[src/rtl/temp_led_driver.sv]
// Raw temperature sample -> sign + 3-digit BCD via sequential double-dabble,
// debounced colour band, and an RGB PWM LED that fades toward the band colour.
module temp_led_driver #(
  parameter int TEMP_W   = 13,
  parameter int PWM_W    = 8,
  parameter int FADE_DIV = 1024,
  parameter int STABLE_N = 3
) (
  input  logic              clk,
  input  logic              rst_n,
  input  logic              temp_valid,
  input  logic [TEMP_W-1:0] temp_raw,
  output logic              busy,
  output logic              bcd_valid,
  output logic              temp_sign,
  output logic [3:0]        temp_h,
  output logic [3:0]        temp_t,
  output logic [3:0]        temp_u,
  output logic [2:0]        band,
  output logic [2:0]        led
);

  localparam int CW    = (STABLE_N > 1) ? $clog2(STABLE_N + 1) : 1;
  localparam int PRE_W = (FADE_DIV > 1) ? $clog2(FADE_DIV) : 1;
  localparam int SH    = (PWM_W >= 8) ? 0 : 8 - PWM_W;
  localparam logic [PWM_W-1:0] PWM_TOP = {{(PWM_W-1){1'b1}}, 1'b0};

  typedef enum logic [1:0] {IDLE, CONV, DONE} state_t;

  state_t            state, state_nxt;
  logic [3:0]        iter;
  logic [20:0]       dd;          // {hundreds, tens, units, binary}
  logic [8:0]        mag;
  logic              neg;
  logic [TEMP_W:0]   raw_ext, raw_abs;
  logic [8:0]        mag_in;
  logic              busy_nxt;
  logic [2:0]        cand, prev_cand;
  logic [CW-1:0]     cnt, cnt_nxt;
  logic [23:0]       rgb;
  logic [PWM_W-1:0]  tgt_r, tgt_g, tgt_b;
  logic [PWM_W-1:0]  cur_r, cur_g, cur_b;
  logic [PWM_W-1:0]  duty_r, duty_g, duty_b;
  logic [PWM_W-1:0]  pwm_cnt;
  logic [PRE_W-1:0]  pre;

  function automatic logic [20:0] dd_step(input logic [20:0] v);
    logic [20:0] a;
    a = v;
    for (int i = 0; i < 3; i++)
      if (a[9+4*i +: 4] >= 4'd5) a[9+4*i +: 4] = a[9+4*i +: 4] + 4'd3;
    return {a[19:0], 1'b0};
  endfunction

  function automatic logic [23:0] band_rgb(input logic [2:0] b);
    case (b)
      3'd0:    return 24'h180DF3;
      3'd1:    return 24'h15D7EB;
      3'd2:    return 24'h22DE6E;
      3'd3:    return 24'h43C739;
      3'd4:    return 24'hDA6D00;
      3'd5:    return 24'hFF1900;
      default: return 24'hFF0000;
    endcase
  endfunction

  function automatic logic [PWM_W-1:0] chan(input logic [7:0] f);
    return PWM_W'(f >> SH);
  endfunction

  function automatic logic [PWM_W-1:0] fade(input logic [PWM_W-1:0] c, input logic [PWM_W-1:0] t);
    if (c < t) return c + PWM_W'(1);
    if (c > t) return c - PWM_W'(1);
    return c;
  endfunction

  // Magnitude truncates toward zero: |raw| first, then drop the fraction.
  assign raw_ext = {temp_raw[TEMP_W-1], temp_raw};
  assign raw_abs = raw_ext[TEMP_W] ? -raw_ext : raw_ext;
  assign mag_in  = 9'(raw_abs >> 4);

  always_comb begin
    cand = 3'd6;
    if (neg || mag <= 9'd10) cand = 3'd0;
    else if (mag <= 9'd15)   cand = 3'd1;
    else if (mag <= 9'd20)   cand = 3'd2;
    else if (mag <= 9'd25)   cand = 3'd3;
    else if (mag <= 9'd30)   cand = 3'd4;
    else if (mag <= 9'd38)   cand = 3'd5;
  end

  always_comb begin
    cnt_nxt = CW'(0);
    if (cand != band) cnt_nxt = (cand == prev_cand) ? cnt + CW'(1) : CW'(1);
  end

  always_comb begin
    state_nxt = state;
    case (state)
      IDLE:    if (temp_valid) state_nxt = CONV;
      CONV:    if (iter == 4'd8) state_nxt = DONE;
      DONE:    state_nxt = IDLE;
      default: state_nxt = IDLE;
    endcase
  end

  // busy stays high through the DONE cycle so it covers the bcd_valid edge.
  assign busy_nxt = (state_nxt != IDLE) || (state == DONE);

  always_ff @(posedge clk or negedge rst_n) begin
    if (!rst_n) begin
      state     <= IDLE;
      busy      <= 1'b0;
      bcd_valid <= 1'b0;
      temp_sign <= 1'b0;
      temp_h    <= 4'd0;
      temp_t    <= 4'd0;
      temp_u    <= 4'd0;
      band      <= 3'd0;
      prev_cand <= 3'd0;
      cnt       <= CW'(0);
      iter      <= 4'd0;
      dd        <= 21'd0;
      mag       <= 9'd0;
      neg       <= 1'b0;
    end else begin
      state     <= state_nxt;
      busy      <= busy_nxt;
      bcd_valid <= 1'b0;
      case (state)
        IDLE: if (temp_valid) begin
          dd   <= {12'd0, mag_in};
          mag  <= mag_in;
          neg  <= temp_raw[TEMP_W-1];
          iter <= 4'd0;
        end
        CONV: begin
          dd   <= dd_step(dd);
          iter <= iter + 4'd1;
        end
        DONE: begin
          temp_h    <= dd[20:17];
          temp_t    <= dd[16:13];
          temp_u    <= dd[12:9];
          temp_sign <= neg;
          bcd_valid <= 1'b1;
          prev_cand <= cand;
          if (cnt_nxt == CW'(STABLE_N)) begin
            band <= cand;
            cnt  <= CW'(0);
          end else begin
            cnt <= cnt_nxt;
          end
        end
        default: ;
      endcase
    end
  end

  assign rgb   = band_rgb(band);
  assign tgt_r = chan(rgb[23:16]);
  assign tgt_g = chan(rgb[15:8]);
  assign tgt_b = chan(rgb[7:0]);

  always_ff @(posedge clk or negedge rst_n) begin
    if (!rst_n) begin
      pre     <= PRE_W'(0);
      cur_r   <= PWM_W'(0);
      cur_g   <= PWM_W'(0);
      cur_b   <= PWM_W'(0);
      pwm_cnt <= PWM_W'(0);
      duty_r  <= PWM_W'(0);
      duty_g  <= PWM_W'(0);
      duty_b  <= PWM_W'(0);
    end else begin
      if (pre == PRE_W'(FADE_DIV - 1)) begin
        pre   <= PRE_W'(0);
        cur_r <= fade(cur_r, tgt_r);
        cur_g <= fade(cur_g, tgt_g);
        cur_b <= fade(cur_b, tgt_b);
      end else begin
        pre <= pre + PRE_W'(1);
      end
      // Duty only reloads at period start so a period is never split.
      if (pwm_cnt == PWM_W'(0)) begin
        duty_r <= cur_r;
        duty_g <= cur_g;
        duty_b <= cur_b;
      end
      pwm_cnt <= (pwm_cnt == PWM_TOP) ? PWM_W'(0) : pwm_cnt + PWM_W'(1);
    end
  end

  assign led = {pwm_cnt < duty_r, pwm_cnt < duty_g, pwm_cnt < duty_b};

endmodule

[config.mk]
export PLATFORM = ihp-sg13g2
export DESIGN_NAME = temp_led_driver
export DESIGN_NICKNAME = d
export VERILOG_FILES = /design/src/rtl/temp_led_driver.sv
export SDC_FILE = /design/constraint.sdc
export NUM_CORES = 1
export LEC_CHECK = 0
export BUFFER_PORTS_ARGS = -buffer_cell sg13g2_buf_2
export CORE_MARGIN = 20
export CORE_UTILIZATION = 40
export CTS_BUF_LIST = sg13g2_buf_16
export CTS_CLUSTER_SIZE = 6
export DETAILED_ROUTE_END_ITERATION = 12
export MAX_ROUTING_LAYER = Metal4
export PLACE_DENSITY = 0.66
export SYNTH_ARGS = -nofsm -noshare
export SYNTH_HDL_FRONTEND = slang
export SYNTH_SLANG_ARGS = --single-unit
[constraint.sdc]
create_clock -name clk -period 1.55 [get_ports clk]
set_clock_uncertainty 0.1 [all_clocks]
set_input_delay 0.31 -clock clk [delete_from_list [all_inputs] [get_ports clk]]
set_output_delay 0.31 -clock clk [all_outputs]
set_load 0.01 [all_outputs]
[ihp-sg13g2_excerpts/config.mk]
# Excerpt of ihp-sg13g2/config.mk
# The design's config.mk overrides what is set with ?=.
export DONT_USE_CELLS += \
sg13g2_lgcp_1 \
sg13g2_sighold \
sg13g2_slgcp_1 \
sg13g2_dfrbp_2
export IO_PLACER_V ?= Metal2
export IO_PLACER_H ?= Metal3
export CORE_MARGIN ?= 17.5
export PLACE_DENSITY ?= 0.65
export MIN_ROUTING_LAYER    ?= Metal2
export MAX_ROUTING_LAYER    ?= Metal5
[ihp-sg13g2_excerpts/tech.lef]
# Excerpt of ihp-sg13g2/lef/sg13g2_tech.lef
LAYER Metal2
  TYPE ROUTING ;
  DIRECTION VERTICAL ;
  PITCH 0.48 ;
  WIDTH 0.20 ;
END Metal2
LAYER Metal3
  TYPE ROUTING ;
  DIRECTION HORIZONTAL ;
  PITCH 0.42 ;
  WIDTH 0.20 ;
END Metal3
LAYER Metal4
  TYPE ROUTING ;
  DIRECTION VERTICAL ;
  PITCH 0.48 ;
  WIDTH 0.20 ;
END Metal4
LAYER Metal5
  TYPE ROUTING ;
  DIRECTION HORIZONTAL ;
  PITCH 0.42 ;
  WIDTH 0.20 ;
END Metal5
# Excerpt of ihp-sg13g2/lef/sg13g2_stdcell.lef
SITE CoreSite
  CLASS CORE ;
  SIZE 0.48 BY 3.78 ;
END CoreSite
[ihp-sg13g2_excerpts/setRC.tcl]
# Excerpt of ihp-sg13g2/setRC.tcl
# Resistance in kohm and capacitance in pF, per um of wire. Final timing uses extracted values instead.
set_layer_rc -layer Metal2 -resistance 2.53519E-03 -capacitance 1.69121E-04
set_layer_rc -layer Metal3 -resistance 1.54329E-03 -capacitance 1.82832E-04
set_layer_rc -layer Metal4 -resistance 6.31424E-04 -capacitance 1.66454E-04
set_layer_rc -layer Metal5 -resistance 6.84051E-04 -capacitance 8.57431E-05
set_wire_rc -signal -resistance 2.07259E-03 -capacitance 1.73072E-04
set_wire_rc -clock -resistance 2.48603E-03 -capacitance 1.44812E-04
[ihp-sg13g2_excerpts/cells.lib]
/* Excerpt of the cell library that the flow read, with its values unchanged. It holds, for a
   selection of cell families, the type with the most instances after synthesis of the first run. It
   also covers part of the worst setup path after synthesis of the first run. Some of that path's
   arcs have their delay table, in full. Of an arc's conditions, only those that set its delay on
   the path are kept. Other cells, attributes and tables are omitted. */
/* ihp-sg13g2/lib/sg13g2_stdcell_typ_1p20V_25C.lib */
library (sg13g2_stdcell_typ_1p20V_25C) {
  delay_model : table_lookup;
  capacitive_load_unit (1,pf);
  leakage_power_unit : "1pW";
  time_unit : "1ns";
  voltage_unit : "1V";
  nom_temperature : 25;
  nom_voltage : 1.2;
  operating_conditions (sg13g2_stdcell_typ_1p20V_25C) {
    process : 1;
    temperature : 25;
    voltage : 1.2;
  }
  lu_table_template (TIMING_DELAY_7x7ds1) {
    variable_1 : input_net_transition;
    variable_2 : total_output_net_capacitance;
  }
  cell (sg13g2_a221oi_1) {
    area : 14.5152;
    pin (Y) {
      direction : "output";
      function : "!((A1*A2)+(B1*B2)+C1)";
      timing () {
        related_pin : "A1";
        timing_sense : negative_unate;
        timing_type : combinational;
        when : "(A2 * !B1 * !B2 * !C1)";
        cell_fall (TIMING_DELAY_7x7ds1) {
          index_1 ("0.0186, 0.0966, 0.174, 0.3294, 0.6408, 1.263, 2.5074");
          index_2 ("0.001, 0.0234, 0.039, 0.0648, 0.108, 0.18, 0.3");
          values ( \
            "0.0513112, 0.151401, 0.216943, 0.323935, 0.502083, 0.797444, 1.28912", \
            "0.0874307, 0.193523, 0.25923, 0.36619, 0.54412, 0.839857, 1.33134", \
            "0.111719, 0.232021, 0.300224, 0.408135, 0.586031, 0.881494, 1.37388", \
            "0.147314, 0.294523, 0.372509, 0.488092, 0.669152, 0.964636, 1.45568", \
            "0.197578, 0.389442, 0.485829, 0.623048, 0.824796, 1.13196, 1.62447", \
            "0.264848, 0.524419, 0.650969, 0.827479, 1.07415, 1.42764, 1.95458", \
            "0.351872, 0.70733, 0.880998, 1.11602, 1.44133, 1.88687, 2.51316" \
          );
        }
      }
    }
    pin (A1) {
      direction : "input";
      capacitance : 0.00296655;
    }
    pin (A2) {
      direction : "input";
      capacitance : 0.00300247;
    }
    pin (B1) {
      direction : "input";
      capacitance : 0.00292453;
    }
    pin (B2) {
      direction : "input";
      capacitance : 0.00302059;
    }
    pin (C1) {
      direction : "input";
      capacitance : 0.0028559;
    }
  }
  cell (sg13g2_dfrbpq_1) {
    area : 48.9888;
    cell_leakage_power : 510.516;
    pin (Q) {
      direction : "output";
      function : "IQ";
      timing () {
        related_pin : "CLK";
        timing_sense : non_unate;
        timing_type : rising_edge;
        cell_rise (TIMING_DELAY_7x7ds1) {
          index_1 ("0.0186, 0.0966, 0.174, 0.3294, 0.6408, 1.263, 2.5074");
          index_2 ("0.001, 0.0234, 0.039, 0.0648, 0.108, 0.18, 0.3");
          values ( \
            "0.156312, 0.221556, 0.264872, 0.336742, 0.456284, 0.655461, 0.98727", \
            "0.193883, 0.259702, 0.303134, 0.374646, 0.494267, 0.693571, 1.02603", \
            "0.219552, 0.28525, 0.328671, 0.400172, 0.519756, 0.718981, 1.05283", \
            "0.258003, 0.323679, 0.367198, 0.438686, 0.558207, 0.75734, 1.0894", \
            "0.313349, 0.378983, 0.422406, 0.494019, 0.613563, 0.812697, 1.14462", \
            "0.389671, 0.455303, 0.498808, 0.570266, 0.689911, 0.889149, 1.22102", \
            "0.492522, 0.55849, 0.601935, 0.673454, 0.793027, 0.992345, 1.32417" \
          );
        }
      }
    }
    pin (CLK) {
      direction : "input";
      capacitance : 0.00276968;
    }
    pin (D) {
      direction : "input";
      capacitance : 0.00141962;
    }
    pin (RESET_B) {
      direction : "input";
      capacitance : 0.00508666;
    }
    ff (IQ,IQN) {
      clear : "RESET_B'";
      clocked_on : "CLK";
      next_state : "D";
    }
  }
  cell (sg13g2_inv_1) {
    area : 5.4432;
    cell_leakage_power : 63.0032;
    pin (Y) {
      direction : "output";
      function : "!(A)";
    }
    pin (A) {
      direction : "input";
      capacitance : 0.00286745;
    }
  }
  cell (sg13g2_mux2_1) {
    area : 18.144;
    cell_leakage_power : 246.339;
    pin (X) {
      direction : "output";
      function : "(!S*A0)+(S*A1)";
    }
    pin (A0) {
      direction : "input";
      capacitance : 0.00278055;
    }
    pin (A1) {
      direction : "input";
      capacitance : 0.00288461;
    }
    pin (S) {
      direction : "input";
      capacitance : 0.00505031;
    }
  }
  cell (sg13g2_nand2_1) {
    area : 7.2576;
    cell_leakage_power : 81.2456;
    pin (Y) {
      direction : "output";
      function : "!(A*B)";
    }
    pin (A) {
      direction : "input";
      capacitance : 0.00288593;
    }
    pin (B) {
      direction : "input";
      capacitance : 0.00297812;
    }
  }
  cell (sg13g2_nand4_1) {
    area : 10.8864;
    pin (Y) {
      direction : "output";
      function : "!(A*B*C*D)";
      timing () {
        related_pin : "A";
        timing_sense : negative_unate;
        timing_type : combinational;
        cell_fall (TIMING_DELAY_7x7ds1) {
          index_1 ("0.0186, 0.0966, 0.174, 0.3294, 0.6408, 1.263, 2.5074");
          index_2 ("0.001, 0.0234, 0.039, 0.0648, 0.108, 0.18, 0.3");
          values ( \
            "0.0571422, 0.23621, 0.358715, 0.560983, 0.899797, 1.46363, 2.40448", \
            "0.0832838, 0.269501, 0.392465, 0.595222, 0.934148, 1.49842, 2.43911", \
            "0.101703, 0.302745, 0.426483, 0.629321, 0.968394, 1.53301, 2.47339", \
            "0.128065, 0.362824, 0.492718, 0.69756, 1.03638, 1.60097, 2.54196", \
            "0.166688, 0.458366, 0.607765, 0.829731, 1.17673, 1.74079, 2.68016", \
            "0.222943, 0.598115, 0.783269, 1.04512, 1.43144, 2.02012, 2.9652", \
            "0.306275, 0.798252, 1.03454, 1.36326, 1.83016, 2.50546, 3.51282" \
          );
        }
      }
    }
    pin (A) {
      direction : "input";
      capacitance : 0.00287103;
    }
    pin (B) {
      direction : "input";
      capacitance : 0.00301034;
    }
    pin (C) {
      direction : "input";
      capacitance : 0.00302907;
    }
    pin (D) {
      direction : "input";
      capacitance : 0.00299934;
    }
  }
  cell (sg13g2_o21ai_1) {
    area : 9.072;
    cell_leakage_power : 126.64;
    pin (Y) {
      direction : "output";
      function : "!((A1+A2)*B1)";
    }
    pin (A1) {
      direction : "input";
      capacitance : 0.00337155;
    }
    pin (A2) {
      direction : "input";
      capacitance : 0.0033406;
    }
    pin (B1) {
      direction : "input";
      capacitance : 0.00320963;
    }
  }
}
; Cells and area after synthesis of the first run, for the excerpt's cell types
[synth_cells_by_type]
columns = cell_type, n, total_area_um2
row1 = dfrbpq_1, 126, 6172.6
row2 = o21ai_1, 98, 889.1
row3 = nand2_1, 64, 464.5
row4 = mux2_1, 45, 816.5
row5 = inv_1, 45, 244.9
row6 = nand4_1, 19, 206.8
row7 = a221oi_1, 14, 203.2
row8 = types not in the excerpt (33), 466, 4955.5
row9 = all cells, 877, 13953.1

; Slew, load and delay along the worst setup path after synthesis of the first run
; No wires, ideal clock.
[synth_launch]
kind = flip-flop to flip-flop
launch_clk_at_ns = 0.0000
[synth_path_arcs]
columns = cell_type, arc, edges, input_transition_ns, fanout, load_cap_pF, cell_delay_ns
row1 = dfrbpq_1, CLK to Q, rise to rise, 0.0000, 2, 0.0187, 0.1988
row2 = buf_8, A to X, rise to rise, 0.0851, 6, 0.0346, 0.1015
row3 = buf_8, A to X, rise to rise, 0.0334, 10, 0.0434, 0.0797
row4 = nand4_1, A to Y, rise to fall, 0.0355, 1, 0.0025, 0.0748
row5 = and2_1, B to X, fall to fall, 0.0695, 1, 0.0030, 0.0899
row6 = a22oi_1, B2 to Y, fall to rise, 0.0230, 2, 0.0052, 0.0756
row7 = a221oi_1, A1 to Y, rise to fall, 0.0866, 1, 0.0032, 0.0929
row8 = o21ai_1, A2 to Y, fall to rise, 0.0764, 1, 0.0087, 0.1362
row9 = buf_8, A to X, rise to rise, 0.1271, 8, 0.0367, 0.1177
row10 = mux2_1, S to X, rise to fall, 0.0363, 1, 0.0050, 0.1581
row11 = xor2_1, B to X, fall to fall, 0.0416, 1, 0.0014, 0.0914
[synth_capture]
arrival_time_ns = 1.2165
t_required_ns = 1.3231
setup_slack_ns = 0.1066

==> impl_metrics.ini, run 1 <==
[sta]
rsz0062_at_grt = yes
worst_pin_slew_ns = 0.269
drv_slew = 0
period_share_pct = 108
fin_ws_ns = -0.123
finalSetupViolations = 4
slew_headroom_pct = 89.3
setup_tns_ns = -0.314
min_period_ns = 1.67
clock.fmax_ghz = 0.598
drv_fanout = 1
final_hold_viol_count = 0

[layout]
fillCellCount = 1893
num-nets-final = 1048
area_delta_synth_final_pct = 22.5
multi_input_area_um2 = 6630
design_area_um2 = 17100
diodes = 0
seqCellArea_um2 = 6190
drive_gt1_share_pct = 17.3
utilization_pct = 50.6

[outcome]
violations = max-fanout violations, negative setup slack
outcome = complete, but fails checks

[detailed_routing]
routedWlPerCell_um = 24.5
vias_per_cell = 6.39
firstDrtPassIters = 4
ant_nets = 0
drt_iter0_drc = 284
vias = 6594
drt-total-wl_mm = 25.3
drc_errors = 0

[synthesis]
synthXorXnorAreaFrac_pct = 5.72
synth_nets = 893
synth.most_common_cell = dfrbpq_1
synth-compound-area-share_pct = 14.6
synth_cells = 877
ys_seq_area_share_pct = 44.2
synth-simple-area-share_pct = 21.0
avgSynthCellArea_um2 = 15.9
synth_mux_area_share_pct = 5.85
synth-seq-cells = 126
synth_comb_area_leader = simple AND/OR/NAND/NOR gates
synth_top_area_share_pct = 44.2
yosys_warnings = 1
ys.flop_type = dfrbpq_1
ys_types = 40
yosys.area.top_type = dfrbpq_1
synth_area_um2 = 14000
netlist_top_cells_count = 126 x dfrbpq_1, 98 x o21ai_1, 64 x nand2_1
synthTopCellsByArea = dfrbpq_1 44%, o21ai_1 6.4%, mux2_1 5.9%, xnor2_1 3.6%, nand2_1 3.3%

[clock_tree]
cts_hold_buffers = 0
clk_latency_ns = 0.28
cts.reportedPaths.clkPinSlew_ns = 0.02
cts_sinks = 126
cts-root-buf = buf_16
cts_tree = built
cts_buffers = 49
clockBufferDepth = 3
htreeDepth = 5

[die]
die-area_um2 = 51400
ios = 37
die_y_um = 227
die_w_um = 227
core_um2 = 33800
n_tap_cell = 0
num_rows = 48
start_util_pct = 41.3

[global_route]
grtUsageTotal_pct = 9.00
grt_max_degree = 17
grt_pass1_wl_mm = 40.6
grt_pass1_vias = 6631
grt_antenna_before_repair = 0
overflow = 0

[setup_path]
crit_chain = buf_2 > nand2b_1 > and2_1 > o21ai_1 > a221oi_1 > nor2_1 > a21oi_1 > nand3b_1 > buf_2
cp.required_ns = 1.14
cp_common_cell = buf_2
arrival_ns = 1.26
max_stage_delay_ns = 0.22
cp_slowest_cell = dfrbpq_2
path_class = reg2out
crit_path_end_kind = output port
start_kind = flip-flop
path_max_fanout = 7

[place]
dpl_worst_slack_ns = -0.0759
dpl_cell_area_um2 = 14400
dpl.hpwl_mm = 17.8
io_buffers = 36
place.gp.congestion = 0.650

[power_and_ir_drop]
p_total_mw = 12.8
peakVddDrop_mv = 13.4
leakage_nw = 1180
power_density_nw_per_um2 = 747

[hold_path]
hp-class = in2reg

[flow_run]
cap_violations = 0
path summary, 6_finish.rpt:
kind	start	slack, ns	to	cells after the start
hold / removal	temp_raw[11]	0.18	mag[8]	4
setup reg to reg	pwm_cnt[2]	0	pwm_cnt[3]	9
setup / recovery	pwm_cnt[2]	-0.12	led[2]	9
max in group asynchronous	rst_n	0.69	pwm_cnt[0]	3
hold reg to reg	pre[7]	0.18	pre[7]	1
min in group asynchronous	rst_n	0.33	cur_r[6]	2
layout by cell type, fill, tap and decap left out, drive strengths merged, types with 21 or more instances in the layout:
cell type / count
nand2: 66
nor3: 23
nand2b: 32
nor2b: 30
a22oi: 39
o21ai: 98
nor2: 43
nand3: 30
a21oi: 43
buf: 237
mux2: 45
inv: 48
dfrbpq: 126
and2: 21
xnor2: 35
layout make-up:
type                       instances  area share [%]
clock inverter                     2          0.0637
inverter                          46            1.50
sequential                       126            36.2
timing repair buffer             188            10.4
clock buffer                      49            13.0
multi-input combinational        621            38.8
registers in the layout, indices dropped and copies added (netlist names):
register / flops
dd: 21
busy: 1
band: 3
iter: 4
duty_g: 8
bcd_valid: 1
state: 2
duty_b: 8
pwm_cnt: 8
neg: 1
temp_t: 4
duty_r: 8
cur_b: 8
cur_g: 8
pre: 10
temp_h: 4
cnt: 2
mag: 9
prev_cand: 3
cur_r: 8
temp_sign: 1
temp_u: 4
per-stage QoR:
step | hold slack (ns) | instances
detailed placement | 0.177 | 957
floorplan | 0.161 | 877
finish | 0.177 | 1032
CTS | 0.150 | 1017
global placement | 0.173 | 957
global route | 0.179 | 1032
logic make-up after synthesis:
kind of cell    count (synthesis)
simple gates                  318
xor+xnor                       55
flops                         126
buf+inv                       130
compound gates                203
mux                            45
layer usage:
layer | routed length, um | global-route usage [%] | vias to the layer above
Metal1 | - | - | 3449
Metal2 | 13700 | 16.2 | 2991
Metal3 | 10800 | 10.4 | 154
Metal5 | 0 | - | -
Metal4 | 764 | 0 | 0
critical path, delay by kind of cell, from the launching register on:
kind            cells  cell delay (ns)
compound gates      3             0.28
buf+inv             2             0.18
flops               1             0.22
simple gates        4             0.30
power by group:
part | switching (mW) | internal (mW)
Sequential | 0.305 | 5.14
Clock | 1.49 | 4.57
Combinational | 0.671 | 0.585
repair_timing:
item,4_1_cts,5_1_grt
endpoints found under the setup margin,23,32
resized for setup,16,32
setup buffers,9,15
pin swaps,16,35
Note: power is estimated with default switching activity, not from simulation.
==> run 2, diff against run 1 <==
--- a/config.mk
+++ b/config.mk
@@ -13,6 +13,7 @@
 export DETAILED_ROUTE_END_ITERATION = 12
 export MAX_ROUTING_LAYER = Metal4
 export PLACE_DENSITY = 0.66
+export RECOVER_POWER = 100
 export SYNTH_ARGS = -nofsm -noshare
 export SYNTH_HDL_FRONTEND = slang
 export SYNTH_SLANG_ARGS = --single-unit
==> run 2 against run 1 <==
Combinational power shrank 5%; total power shrank 0.40%; count of clock-buffer cells in the layout is the same; fmax grew 0.10%; the flow still finishes with violations (max-fanout violations, negative setup slack); wire length is essentially flat; critical endpoint unchanged; global-route usage is the same; clock power is essentially flat; core utilization shrank 0.39 points; largest power group unchanged; register-to-register slack lost 0.08 ns; non-clock buffer count is the same.
==> impl_metrics.ini, run 2 (synthesis gave the netlist of run 1 again) <==
[sta]
min_period_ns = 1.67
drv_fanout = 1
rsz0062_at_grt = yes
final_hold_viol_count = 0
drv_slew = 0
clock.fmax_ghz = 0.598
finalSetupViolations = 21
setup_tns_ns = -0.886
period_share_pct = 108
whs_ns = 0.176
slew_headroom_pct = 89.3
fin_ws_ns = -0.121
worst_pin_slew_ns = 0.269

[clock_tree]
cts_tree = built
cts.reportedPaths.clkPinSlew_ns = 0.02
clk_latency_ns = 0.28
cts-root-buf = buf_16
cts_buffers = 49
clockBufferDepth = 3
htreeDepth = 5
cts_sinks = 126

[layout]
num-nets-final = 1048
utilization_pct = 50.2
drive_gt1_share_pct = 13.9
design_area_um2 = 17000
area_delta_synth_final_pct = 21.5
seqCellArea_um2 = 6190
regMostFlops = dd
largest_register_ffs = 21
final_common_cell = buf_1
fin_cells = 1032
diodes = 0
reg_top3 = dd (21), pre (10), mag (9)
fillCellCount = 1910
layout.cells.most_common_list = 135 x buf_1, 117 x dfrbpq_1, 98 x o21ai_1
multi_input_area_um2 = 6610

[die]
core_um2 = 33800
n_tap_cell = 0
die_y_um = 227
start_util_pct = 41.3
ios = 37
die_w_um = 227
die-area_um2 = 51400
num_rows = 48

[setup_path]
arrival_ns = 1.26
cp_slowest_cell = dfrbpq_2
crit_chain = buf_2 > nand2b_1 > and2_1 > o21ai_1 > a221oi_1 > nor2_1 > a21oi_1 > nand3b_1 > buf_2
cp_common_cell = buf_2
path_class = reg2out
r2r_end = cur_g[7]
cp.required_ns = 1.14
r2r_start = band[1]
path_max_fanout = 7
rr_worst_depth = 11
max_stage_delay_ns = 0.22
crit_path_end_kind = output port
startpoint = pwm_cnt[2]
cp-endpoint = led[2]
ff2ff_setup_slack_ns = -0.08
start_kind = flip-flop

[hold_path]
hp-class = in2reg
hold_depth = 4

[power_and_ir_drop]
peakVddDrop_mv = 13.4
p_total_mw = 12.7
leakage_nw = 1180
power_density_nw_per_um2 = 750

[flow_run]
cap_violations = 0

[place]
place.gp.congestion = 0.650
io_buffers = 36
dp_cells = 957
dpl.hpwl_mm = 17.8
dpl_worst_slack_ns = -0.0759
dpl_cell_area_um2 = 14400

[detailed_routing]
ant_nets = 0
drc_errors = 0
vias_per_cell = 6.39
vias = 6595
routedWlPerCell_um = 24.5
drt-total-wl_mm = 25.3
drt_iter0_drc = 313
firstDrtPassIters = 5

[global_route]
overflow = 0
grt_pass1_wl_mm = 40.6
grtUsageTotal_pct = 9.00
grt_antenna_before_repair = 0
grt_max_degree = 17
grt_pass1_vias = 6631

[outcome]
outcome = complete, but fails checks
violations = max-fanout violations, negative setup slack
[run 2: changes by cell type in the layout (fill, tap and decap cells not counted), moves of 2 or more]
cell	change
buf_1	+32
buf_4	-4
buf_8	-2
buf_2	-26
[run 2: area by class of cell]
| cell class | count | share of cell area [%] |
|---|---|---|
| clock buffers | 49 | 13.1 |
| flip-flops and latches | 126 | 36.5 |
| clock inverters | 2 | 0.0642 |
| inverters | 46 | 1.51 |
| multi-input cells | 621 | 39.0 |
| repair buffers | 188 | 9.85 |
[run 2: timing repair]
item                       4_1_cts  5_1_grt
resized for setup               16       32
setup buffers                    9       15
hold buffers                     0        0
pin swaps                       16       35
setup endpoints to repair       23       32
[run 2: how the worst min path moves through the flow]
stage                       startpoint      to
final                     temp_raw[11]  mag[8]
after detailed placement        pre[7]  pre[7]
after CTS                 temp_raw[11]  mag[8]
after floorplan                 pre[7]  pre[7]
after global routing      temp_raw[11]  mag[8]
after global placement          pre[7]  pre[7]
[run 2: critical path: cells and delay by family (launching register included)]
family | cells | cell delay [ns]
compound gates | 3 | 0.28
flops | 1 | 0.22
simple gates | 4 | 0.30
buf+inv | 2 | 0.18
[run 2: metal layers]
layer / wire, um / vias up / global-route usage, % / part of all wire (%)
Metal5: 0 / - / - / 0
Metal4: 798 / 0 / 0 / 3.2
Metal3: 10900 / 156 / 10.4 / 43
Metal2: 13600 / 2987 / 16.2 / 54
Metal1: - / 3452 / - / -
[run 2: report_power, final]
group	internal [mW]	switching [mW]
clock	4.57	1.50
sequential	5.14	0.305
combinational	0.534	0.666
total	10.2	2.47
==> run 3, diff against run 2 <==
==> constraint.sdc (replaced) <==
create_clock -name clk -period 1.55 [get_ports clk]
set_clock_uncertainty 0.1 [all_clocks]
set_input_delay 0.0775 -clock clk [delete_from_list [all_inputs] [get_ports clk]]
set_output_delay 0.0775 -clock clk [all_outputs]
set_load 0.01 [all_outputs]
==> run 3 against run 2 <==
Critical path depth is 1 higher; sequential share of layout area fell by 0.48 points; fmax up 8.3%; largest power group unchanged; die area did not move; total power down 0.17%; non-clock buffer count grew 8; wire length fell by 0.26%; register-to-register slack better by 0.09 ns; critical endpoint is now cur_r[3]; flip-flop and latch count did not move; first-iteration DRC count is 26% lower; sequential power about the same; final area is 1.3% higher; the run ends with max-fanout violations unresolved.
==> impl_metrics.ini, run 3 (synthesis gave the netlist of run 1 again) <==
[global_route]
grtUsageTotal_pct = 8.89
grt_pass1_vias = 6512
grt_max_degree = 17
overflow = 0
grt_antenna_before_repair = 0
grt_pass1_wl_mm = 39.8

[layout]
layout.cells.most_common_list = 133 x buf_1, 118 x dfrbpq_1, 98 x o21ai_1
design_area_um2 = 17200
final_common_cell = buf_1
fin_cells = 1040
fillCellCount = 1900
utilization_pct = 50.8
reg_top3 = dd (21), pre (10), mag (9)
diodes = 0
num-nets-final = 1056
drive_gt1_share_pct = 14.5
largest_register_ffs = 21
area_delta_synth_final_pct = 23.1
regMostFlops = dd

[clock_tree]
cts_buffers = 49
clockBufferDepth = 3
cts.reportedPaths.clkPinSlew_ns = 0.02
cts_sinks = 126
cts_tree = built
htreeDepth = 5
cts-root-buf = buf_16
clk_latency_ns = 0.29

[die]
core_um2 = 33800
die-area_um2 = 51400
die_y_um = 227
num_rows = 48
ios = 37
start_util_pct = 41.3
n_tap_cell = 0
die_w_um = 227

[power_and_ir_drop]
intPower_mw = 10.3
p_comb_share_pct = 9.4
switchingPower_mw = 2.44
peakVddDrop_mv = 8.40
seqPwrFrac_pct = 42.9
swShare_pct = 19.2
leakage_nw = 1170
power_density_nw_per_um2 = 739
clockPowerShare_pct = 47.6

[detailed_routing]
drt-total-wl_mm = 25.2
drt_iter0_drc = 231
drc_errors = 0
routedWlPerCell_um = 24.2
ant_nets = 0
firstDrtPassIters = 4
vias = 6459
vias_per_cell = 6.21

[sta]
finalSetupViolations = 0
worst_pin_slew_ns = 0.402
clock.fmax_ghz = 0.648
rsz0062_at_grt = yes
final_hold_viol_count = 0
min_period_ns = 1.54
drv_fanout = 1
fin_ws_ns = 0.00627
drv_slew = 0
period_share_pct = 99.6
slew_headroom_pct = 84.0

[setup_path]
start_kind = flip-flop
path_class = reg2reg
path_max_fanout = 8
crit_path_end_kind = flip-flop
ff2ff_setup_slack_ns = 0.006
cp.required_ns = 1.61
arrival_ns = 1.61

[place]
place.gp.congestion = 0.652
io_buffers = 36
dpl_worst_slack_ns = -0.0494
dpl.hpwl_mm = 17.9
dpl_cell_area_um2 = 14400
dp_cells = 955

[hold_path]
hp-class = in2reg

[outcome]
violations = max-fanout violations
outcome = complete, but fails checks

[flow_run]
cap_violations = 0
## run 3: cell count changes in the layout (fill, tap and decap cells not counted), sizes merged
cell         delta
buf             -1
dlygate4sd3     +9
## run 3: power groups by stage
stage	clock network (mW)	logic (mW)	registers, mW
after floorplan	0	0.987	5.35
after global placement	0	1.18	5.47
after detailed placement	0	1.21	5.48
after CTS	6.10	1.24	5.45
after global routing	6.26	1.36	5.50
final	6.05	1.20	5.45
## run 3: final cells by class
type                            instances  area [um2]  share of cell area, %
Timing Repair Buffer                  196        1830                   10.6
Inverter                               46         258                   1.50
Clock inverter                          2        10.9                 0.0634
Multi-Input combinational cell        621        6680                   38.9
Sequential cell                       126        6190                   36.0
Clock buffer                           49        2220                   12.9
## run 3: repair_timing
action,4_1_cts,5_1_grt
setup endpoints to repair,22,27
hold buffers,10,0
gates resized for setup,14,36
cloned,0,0
hold endpoints to repair,16,0
pin swaps,8,35
setup buffers,5,20
## run 3: worst max-delay path: stages, from the launching register on
cell      delay, ns
dfrbpq_2       0.21
buf_1          0.10
nor2b_2        0.14
buf_8          0.10
a22oi_1        0.07
o21ai_1        0.06
a221oi_1       0.09
o21ai_1        0.16
buf_8          0.13
mux2_1         0.17
xor2_1         0.10
## run 3: through the flow
stage	hold WS [ns]	TNS (ns)	power (mW)
3_5_place_dp	0.179	-0.323	6.69
6_report	0.0401	0	12.7
3_3_place_gp	0.173	-0.0760	6.65
4_1_cts	0.00431	0	12.8
2_1_floorplan	0.0745	0	6.34
5_1_grt	0.0192	-1.58	13.1
## run 3: worst paths after layout
path / cells after the start / from / end
max: 10 / band[0] / cur_r[3]
max reg2reg: 10 / band[0] / cur_r[3]
min: 4 / temp_raw[4] / mag[0]
max in group asynchronous: 4 / rst_n / pwm_cnt[4]
min reg2reg: 1 / pre[9] / pre[9]
min in group asynchronous: 2 / rst_n / mag[0]
## run 3: routing by layer
| metal | GRT usage [%] | up-vias | routed length [um] |
|---|---|---|---|
| Metal1 | - | 3455 | - |
| Metal3 | 10.1 | 127 | 10600 |
| Metal5 | - | - | 0 |
| Metal4 | 0 | 0 | 680 |
| Metal2 | 16.2 | 2877 | 14000 |
